--- src/rtl/riscv_imem_arb.sv ---
// Two-requester (fetch/loader) arbiter onto a single-port instruction memory, one transaction at a time.
// Grant is combinational in IDLE; response arrives MEM_LAT+1 cycles after an aligned grant, 1 cycle after a misaligned one.
// Requesters are backpressured by withholding grant until IDLE; a waiting request is never dropped.
module riscv_imem_arb #(
    parameter int PC_WIDTH   = 15,
    parameter int INST_WIDTH = 32,
    parameter int MEM_LAT    = 1
) (
    input  logic                  clk,
    input  logic                  reset,
    input  logic                  f_req,
    input  logic [PC_WIDTH-1:0]   f_addr,
    input  logic                  f_flush,
    output logic                  f_gnt,
    output logic                  f_rvalid,
    output logic                  f_err,
    output logic [INST_WIDTH-1:0] f_rdata,
    input  logic                  l_req,
    input  logic                  l_we,
    input  logic [PC_WIDTH-1:0]   l_addr,
    input  logic [INST_WIDTH-1:0] l_wdata,
    output logic                  l_gnt,
    output logic                  l_rvalid,
    output logic                  l_err,
    output logic [INST_WIDTH-1:0] l_rdata,
    output logic                  mem_en,
    output logic                  mem_we,
    output logic [PC_WIDTH-3:0]   mem_addr,
    output logic [INST_WIDTH-1:0] mem_wdata,
    input  logic [INST_WIDTH-1:0] mem_rdata
);

    typedef enum logic [1:0] {S_IDLE, S_WAIT, S_RESP} state_t;

    localparam logic [1:0] LAT_M1 = 2'(MEM_LAT - 1);

    state_t                r_state, w_state_nxt;
    logic [1:0]            r_cnt, w_cnt_nxt;
    logic                  r_sel;   // 1 = loader owns the outstanding transaction
    logic                  r_last;  // 1 = loader won the most recent grant
    logic                  r_we;
    logic                  r_err;
    logic                  r_flush;
    logic [INST_WIDTH-1:0] r_rdata;

    logic                  w_f_req, w_idle, w_pick_l, w_any, w_aligned, w_resp;
    logic [PC_WIDTH-1:0]   w_addr;

    always_comb begin
        w_f_req   = f_req & ~f_flush;
        w_idle    = (r_state == S_IDLE) & ~reset;
        w_pick_l  = l_req & (~w_f_req | ~r_last);
        f_gnt     = w_idle & w_f_req & ~w_pick_l;
        l_gnt     = w_idle & w_pick_l;
        w_any     = f_gnt | l_gnt;
        w_addr    = l_gnt ? l_addr : f_addr;
        w_aligned = (w_addr[1:0] == 2'b00);
        mem_en    = w_any & w_aligned;
        mem_we    = mem_en & l_gnt & l_we;
        mem_addr  = mem_en ? w_addr[PC_WIDTH-1:2] : '0;
        mem_wdata = mem_en ? l_wdata : '0;
    end

    always_comb begin
        w_state_nxt = r_state;
        w_cnt_nxt   = r_cnt;
        case (r_state)
            S_IDLE: begin
                if (w_any) begin
                    if (w_aligned) begin
                        w_state_nxt = S_WAIT;
                        w_cnt_nxt   = LAT_M1;
                    end else begin
                        w_state_nxt = S_RESP;
                    end
                end
            end
            S_WAIT: begin
                if (r_cnt == 2'd0) w_state_nxt = S_RESP;
                else               w_cnt_nxt   = r_cnt - 2'd1;
            end
            S_RESP:  w_state_nxt = S_IDLE;
            default: w_state_nxt = S_IDLE;
        endcase
    end

    always_ff @(posedge clk) begin
        if (reset) begin
            r_state <= S_IDLE;
            r_cnt   <= 2'd0;
            r_sel   <= 1'b0;
            r_last  <= 1'b1;
            r_we    <= 1'b0;
            r_err   <= 1'b0;
            r_flush <= 1'b0;
            r_rdata <= '0;
        end else begin
            r_state <= w_state_nxt;
            r_cnt   <= w_cnt_nxt;
            if (w_any) begin
                r_sel   <= l_gnt;
                r_last  <= l_gnt;
                r_we    <= mem_we;
                r_err   <= ~w_aligned;
                r_flush <= 1'b0;
                r_rdata <= '0;
            end else begin
                if (r_state == S_WAIT && r_cnt == 2'd0)
                    r_rdata <= r_we ? '0 : mem_rdata;
                // a flush anywhere in the fetch's lifetime kills its response
                if (r_state != S_IDLE && !r_sel && f_flush)
                    r_flush <= 1'b1;
            end
        end
    end

    always_comb begin
        w_resp   = (r_state == S_RESP) & ~reset;
        f_rvalid = w_resp & ~r_sel & ~r_flush & ~f_flush;
        f_err    = f_rvalid & r_err;
        f_rdata  = f_rvalid ? r_rdata : '0;
        l_rvalid = w_resp & r_sel;
        l_err    = l_rvalid & r_err;
        l_rdata  = l_rvalid ? r_rdata : '0;
    end

endmodule

--- config.mk ---
export PLATFORM = asap7
export DESIGN_NAME = riscv_imem_arb
export DESIGN_NICKNAME = d
export VERILOG_FILES = /design/src/rtl/riscv_imem_arb.sv
export SDC_FILE = /design/constraint.sdc
export NUM_CORES = 1
export LEC_CHECK = 0
export BUFFER_PORTS_ARGS = -buffer_cell BUFx2_ASAP7_75t_R
export CORE_ASPECT_RATIO = 0.5
export CORE_MARGIN = 2.5
export CORE_UTILIZATION = 30
export CORNER = WC
export CTS_CLUSTER_DIAMETER = 30
export CTS_CLUSTER_SIZE = 12
export DETAILED_ROUTE_END_ITERATION = 7
export HOLD_SLACK_MARGIN = 12.0
export PLACE_DENSITY_LB_ADDON = 0.08
export SLEW_MARGIN = 20
export SYNTH_ARGS = -nofsm -noshare
export SYNTH_HDL_FRONTEND = slang
export SYNTH_SLANG_ARGS = --single-unit
--- constraint.sdc ---
# times in ps, capacitances in fF
create_clock -name clk -period 540 [get_ports clk]
set_clock_uncertainty 15 [all_clocks]
set_input_delay 54 -clock clk [delete_from_list [all_inputs] [get_ports clk]]
set_output_delay 54 -clock clk [all_outputs]
set_load 3 [all_outputs]
==> implementation parameters, run 1 <==
Parameter                              Value

Status
  Status ... complete, no violations

Timing
  Final number of setup-violating endpoints ... 0
  Relative max-transition margin ... approximately 36%
  Slew at the pin closest to its max-slew limit ... 204.9 ps
  F_max ... ~1900 MHz
  Fraction of the cycle the final worst path needs ... between 90% and 100%
  Fin. Hold Viols ... 0
  Post-route minimum period ... about 540 ps
  Unrepaired setup endpoints after global routing ... yes
  Max-slew violation count ... 0

Synth
  Post-synthesis sequential element count ... a little over 40
  Distinct cells, synth ... 27
  Sequential cell area fraction in the yosys report ... slightly below 30%
  Number of warnings issued by yosys ... 1
  Avg Synthesized Cell Area ... ~0.11 sq um
  Gate Count Post-Synth ... 361
  Syn Std Cell Area ... between 40 and 50 sq um
  Post-synth net total ... approximately 460

Worst setup path
  Start point of the critical path ... r_state[0]
  Crit-path slowest cell ... DFFHQNx1
  Kind of end point of the critical path ... output pin
  Top fanout value on the critical path ... 25
  Critical path startpoint category ... register
  Required time of the critical path ... about 470 ps
  Crit path cell chain ... NAND2x2 -> OR4x1 -> OR2x2 -> OAI21x1 -> BUFx10 -> AND2x2 -> BUFx3
  Worst reg2reg path startpoint ... r_state[1]
  Worst path max stage delay ... 101 ps
  Data arrival, critical path ... roughly 470 ps
  Worst Path Class, Setup ... reg2out

Global routing
  Global routing usage summed across all routing layers ... under 10%
  Total gr overflow ... 0
  Pin count of the biggest net entering global routing ... 35
  First-pass GRT wire length ... between 2000 and 2500 um
  Number of global-route vias before repair ... 3791

Run
  Max-Cap Viols ... 0

Drt
  Routed wl M3 ... ~600 um
  1st-pass router iterations ... 3
  First DRT Iteration DRCs ... between 80 and 90
  Vias after detailed routing ... roughly 3900
  Wire length per cell after detailed routing ... 2.271 um
  Final wirelength ... between 1500 and 2000 um
  DRT antenna net count ... 0
  Total routed wire length on the M2 layer ... 456 um
  Detail-routed via count per cell ... 5.827
  Routed wire length on M4 ... a little under 300 um
  Number of design rule violations left after detail routing ... 0

Final layout
  Top library cells by usage in the layout, fill and taps aside ... 179 x BUFx2, 100 x NOR2x1, 65 x BUFx3, 51 x AND2x2, 40 x DFFHQNx1
  Area Overhead vs Synth ... 54.53%
  Fraction of layout cells with a size suffix above 1 ... between 60% and 70%
  Total inserted antenna cells ... 0
  Final Util ... around 50%
  Fill cells ... ~740
  Area of combinational cells with multiple inputs ... 25.89 sq um
  Most frequent standard cell in the layout excluding fill and tap cells ... BUFx2
  Non-Filler Instances ... about 660
  Area used by sequential logic in the layout ... roughly 12 sq um
  Number of nets in the layout ... 704

Pwr
  Net switching power figure ... around 45 uW
  Sequential share of power ... about 47%
  Internal power contribution ... between 100 and 150 uW
  Share of total power consumed by net switching ... between 20% and 30%
  Standby leakage power ... approximately 1.1 uW
  Worst voltage drop across the vdd grid ... ~0.0012 V
  Power share of the combinational group ... 27.7%
  PwrDens ... 2552 nW/um^2
  Clock network fraction of design power ... between 20% and 30%

Die
  Site row count ... 29
  Die area ... 285.0 sq um
  Die outline height ... roughly 13 um
  Core Area ... between 100 and 150 sq um
  Effective utilization at floorplan ... 31.78%
  Width of the chip ... between 20 and 25 um
  IO Pins ... about 220

Clock tree
  Sinks on Clock Net ... 41
  Number of CTS-inserted buffers ... 5
  Number of levels in the clock H-tree ... 2
  CTS tree ... built
  Longest Clk Path Bufs ... 2
  Clk Latency, worst-skew pair ... 80 ps
  Clk slew on worst S/H paths ... roughly 35 ps
  Cell at the root of the clock tree ... BUFx4

Placed design
  Post-detailed-placement half-perimeter wirelength ... roughly 1200 um
  # placed instances ... about 600
  Number of buffers inserted by port buffering ... between 200 and 250
  GP Congestion ... ~0.53

Min path
  Start point of the worst hold path ... reset
  Type of the most critical hold path ... in2reg
==> critical path: cells and delay by family (launching register included) <==
kind,cells,cell delay (ps)
compound gates,1,28
simple gates,4,171
buf+inv,2,80
flops,1,101
==> timing repair <==
item                                    4_1_cts  5_1_grt
hold buffers                                 32        1
gates resized for setup                      13      108
endpoints found under the hold margin        32        1
cloned                                        0        2
pin swaps                                     1        5
setup buffers                                 1        3
endpoints found under the setup margin       81       92
==> layout make-up <==
cell class | count | area share (%)
clock buffers | 7 | 1.109
clock inverters | 1 | 0.1155
inverters | 15 | 1.201
multi-input cells | 276 | 41.02
flip-flops and latches | 41 | 18.96
well taps | 58 | 2.679
repair buffers | 265 | 34.92
==> metal layers <==
metal  vias to the layer above  global-route usage, %  share of wire (%)
M6                           0                      0                  0
M5                           0                  4.164                 11
M2                        1816                  9.697                 30
M3                         270                  9.658                 39
M4                         139                  6.635                 19
M1                        1638                      -                  -
M7                           -                      0                  0
==> path summary, 6_finish.rpt <==
kind              cells after the start  slack (ps)            end
setup / recovery                      7           4  mem_wdata[16]
hold / removal                        3          15          r_err
setup reg to reg                      7         100    r_rdata[21]
hold reg to reg                       2          89        r_flush
==> sequential cells by signal, indices dropped and copies added, names as in the netlist <==
name,count
r_cnt,2
r_err,1
r_flush,1
r_last,1
r_rdata,32
r_sel,1
r_state,2
r_we,1
==> stage by stage <==
| step | total power (uW) | hold slack (ps) | instance area (sq um) | setup TNS (ps) | setup WS [ps] |
|---|---|---|---|---|---|
| after floorplan | 102.6 | 75.58 | 40.85 | 0 | 79.38 |
| after global routing | 166.9 | 12.45 | 63.13 | -941.2 | -19.35 |
| after detailed placement | 116.7 | 85.90 | 56.79 | 0 | 52.58 |
| final | 161.1 | 14.80 | 63.13 | 0 | 3.533 |
| after CTS | 159.8 | 12.01 | 60.24 | -56.29 | -4.856 |
| after global placement | 116.6 | 86.92 | 56.79 | 0 | 55.49 |
==> cells in the mapped netlist <==
| cell | number | area (sq um) |
|---|---|---|
| OR4x1 | 5 | 0.5103 |
| BUFx12f | 1 | 0.2624 |
| DFFHQNx1 | 41 | 11.96 |
| NOR3x1 | 1 | 0.1604 |
| OAI21x1 | 1 | 0.1166 |
| OA211x2 | 2 | 0.2333 |
| BUFx6f | 1 | 0.1458 |
| AND2x2 | 51 | 4.461 |
| OR2x2 | 5 | 0.4374 |
| BUFx3 | 3 | 0.2624 |
| OR5x1 | 1 | 0.1166 |
| AND4x1 | 2 | 0.2041 |
| OR3x2 | 1 | 0.1021 |
| AO21x1 | 16 | 1.400 |
| NAND2x1 | 5 | 0.4374 |
| AO31x2 | 1 | 0.2333 |
| NOR2x1 | 103 | 9.010 |
| AND2x4 | 9 | 1.312 |
| INVx4 | 1 | 0.08748 |
| BUFx4f | 1 | 0.1166 |
| BUFx2 | 23 | 1.677 |
| OA21x2 | 36 | 3.674 |
| INVx2 | 2 | 0.1166 |
| INVx1 | 12 | 0.5249 |
| OR3x1 | 2 | 0.1750 |
| NAND2x2 | 1 | 0.1458 |
| AND3x1 | 34 | 2.974 |
==> cells by family (layout without fill, tap and decap cells) <==
family                 count (synthesis)  in the layout  share of synthesized area, %
DFF                                   41             41                         29.26
buffers and inverters                 44            288                         7.816
AOI/OAI and AO/OA                     56             56                         13.85
and+or+nand+nor                      220            220                         49.07
==> power by group through the flow <==
stage	sequential, uW	clock, uW	combinational, uW
after CTS	75.4	42.1	42.3
final	75.5	41.0	44.6
after floorplan	78.1	0	24.5
after global routing	75.6	44.4	47.0
after global placement	78.5	0	38.1
after detailed placement	78.5	0	38.2
No activity file was read; power rests on OpenSTA's default activity.
==> inputs of run 2 (changes only) <==
CORE_UTILIZATION = 44   (was 30)
MAX_ROUTING_LAYER = M5   (was not set)
==> implementation parameters, run 2 (synthesis gave the netlist of run 1 again) <==
Parameter                              Value

Global routing
  First-pass GRT wire length ... around 2100 um
  Pin count of the biggest net entering global routing ... 65
  Global routing usage summed across all routing layers ... between 10% and 20%
  Number of global-route vias before repair ... ~3700
  Total gr overflow ... 0

Worst setup path
  Slack of the worst reg-to-reg path ... roughly 100 ps
  Crit path cell chain ... NAND2x2 -> OR4x1 -> OR2x2 -> OAI21x1 -> BUFx6f -> AND2x2 -> BUFx2
  Crit-path slowest cell ... DFFHQNx1
  Data arrival, critical path ... 472 ps
  Worst path max stage delay ... ~97 ps
  Worst path top cell family by delay ... simple AND/OR/NAND/NOR gates
  Worst Path Class, Setup ... reg2out
  Kind of end point of the critical path ... output pin
  Top fanout value on the critical path ... 33
  Critical path startpoint category ... register
  Required time of the critical path ... ~470 ps
  Number of buffers and inverters on the critical path ... 2

Final layout
  Total inserted antenna cells ... 0
  Non-Filler Instances ... 650
  Fraction of layout cells with a size suffix above 1 ... a little over three fifths
  Fill cells ... 528
  Area Overhead vs Synth ... 49.32%
  Top reg by flops ... r_rdata
  Number of nets in the layout ... approximately 700
  Post-route standard cell area excluding fillers ... 61.00 sq um
  Max reg flops ... 32
  Top flop regs ... r_rdata x32, r_cnt x2, r_state x2
  Most frequent standard cell in the layout excluding fill and tap cells ... BUFx2
  Top library cells by usage in the layout, fill and taps aside ... 212 x BUFx2, 103 x NOR2x1, 51 x AND2x2, 44 x BUFx3, 40 x DFFHQNx1

Timing
  Fin. Hold Viols ... 0
  Setup WS post-layout ... -1.154 ps
  Slew at the pin closest to its max-slew limit ... ~200 ps
  Relative max-transition margin ... 36.13%
  Post-route minimum period ... between 500 and 600 ps
  Fraction of the cycle the final worst path needs ... 100.2%
  Max-slew violation count ... 0
  F_max ... approximately 1800 MHz
  Unrepaired setup endpoints after global routing ... yes
  TNS Setup ... -6.174 ps
  Final number of setup-violating endpoints ... 7

Die
  Effective utilization at floorplan ... approximately 47%
  Site row count ... 24
  Width of the chip ... between 15 and 20 um
  IO Pins ... roughly 220
  Die area ... 220.1 sq um
  Core Area ... roughly 88 sq um
  Die outline height ... ~12 um

Placed design
  Number of buffers inserted by port buffering ... around 220
  # placed instances ... ~610
  GP Congestion ... about 0.64
  Post-detailed-placement half-perimeter wirelength ... 1221 um
  Placement Cell Area ... ~56 sq um

Clock tree
  Cell at the root of the clock tree ... BUFx4
  CTS tree ... built
  Number of CTS-inserted buffers ... 5
  Clk Latency, worst-skew pair ... between 70 and 80 ps
  Number of levels in the clock H-tree ... 2
  Clk slew on worst S/H paths ... approximately 33 ps
  Longest Clk Path Bufs ... 2
  Sinks on Clock Net ... 41

Drt
  Wire length per cell after detailed routing ... around 2.3 um
  Total routed wire length on the M2 layer ... 432 um
  Routed wl M3 ... 538 um
  DRT antenna net count ... 0
  Final wirelength ... roughly 1500 um
  Top sig layer ... M5
  First DRT Iteration DRCs ... 66
  Routed wire length on M4 ... around 390 um
  1st-pass router iterations ... 3
  Detail-routed via count per cell ... 5.972
  Vias after detailed routing ... 3882
  Number of design rule violations left after detail routing ... 0

Min path
  Type of the most critical hold path ... in2reg

Pwr
  Worst voltage drop across the vdd grid ... 0.001094 V
  Standby leakage power ... 1.041 uW
  PwrDens ... about 2600 nW/um^2

Status
  Status ... complete, but fails checks
  Violations in the final reports ... negative setup slack

Run
  Max-Cap Viols ... 0
run 2: changes by cell type in the layout (fill, tap and decap cells not counted):
cell / before / now
BUFx2: 179 / 212
INVx3: 1 / 0
OR4x1: 4 / 5
BUFx10: 1 / 2
NOR2x2: 3 / 0
BUFx6f: 15 / 5
BUFx3: 65 / 44
INVx4: 0 / 1
INVx5: 1 / 0
OR4x2: 1 / 0
BUFx4f: 2 / 1
NOR2x1: 100 / 103
BUFx5: 3 / 1
BUFx12f: 2 / 0
run 2: metal layers:
metal,vias to the layer above,GRT usage (%)
M7,-,-
M6,0,-
M5,0,4.150
M4,95,10.94
M3,297,12.38
M2,1858,12.08
M1,1632,-
run 2: timing repair:
action,in CTS,in global routing
setup endpoints to repair,80,81
endpoints found under the hold margin,20,11
cloned,0,1
pin swaps,1,0
setup buffers,3,2
gates resized for setup,9,47
hold buffers,20,11
run 2: worst paths after layout:
path                     start       endpoint  cells after the start
setup / recovery    r_state[1]  mem_wdata[14]                      7
hold / removal    mem_rdata[4]     r_rdata[4]                      3
hold reg to reg        r_flush        r_flush                      2
setup reg to reg    r_state[1]       r_cnt[0]                      8
run 2: report_power, final:
| group | internal, uW | switching [uW] | leakage [uW] |
|---|---|---|---|
| Sequential | 73.3 | 2.07 | 0.105 |
| Combinational | 22.8 | 19.1 | 0.924 |
| Clock | 18.5 | 21.8 | 0.0120 |
run 2: tightest hold or removal path: cells and delay by family:
family | cells | cell delay, ps
simple gates | 1 | 21
buf+inv | 1 | 23
compound gates | 1 | 34
run 2: through the flow:
| stage | util [%] | hold slack [ps] | power (uW) | setup slack [ps] |
|---|---|---|---|---|
| final | 69.46 | 13.92 | 158.6 | -1.154 |
| after CTS | 67.40 | 12.06 | 157.8 | -0.4199 |
| after global placement | 64.29 | 86.52 | 116.3 | 59.15 |
| after global routing | 69.46 | 12.30 | 163.3 | -11.40 |
| after floorplan | - | 75.58 | 102.6 | 79.38 |
| after detailed placement | 64.29 | 86.43 | 116.5 | 53.46 |
run 2: cell type report:
type	count	area (sq um)	share of cell area [%]
multi-input cells	276	25.70	42.14
repair buffers	262	20.41	33.46
flip-flops and latches	41	11.97	19.62
well taps	48	1.400	2.294
clock buffers	8	0.7727	1.267
inverters	15	0.7436	1.219
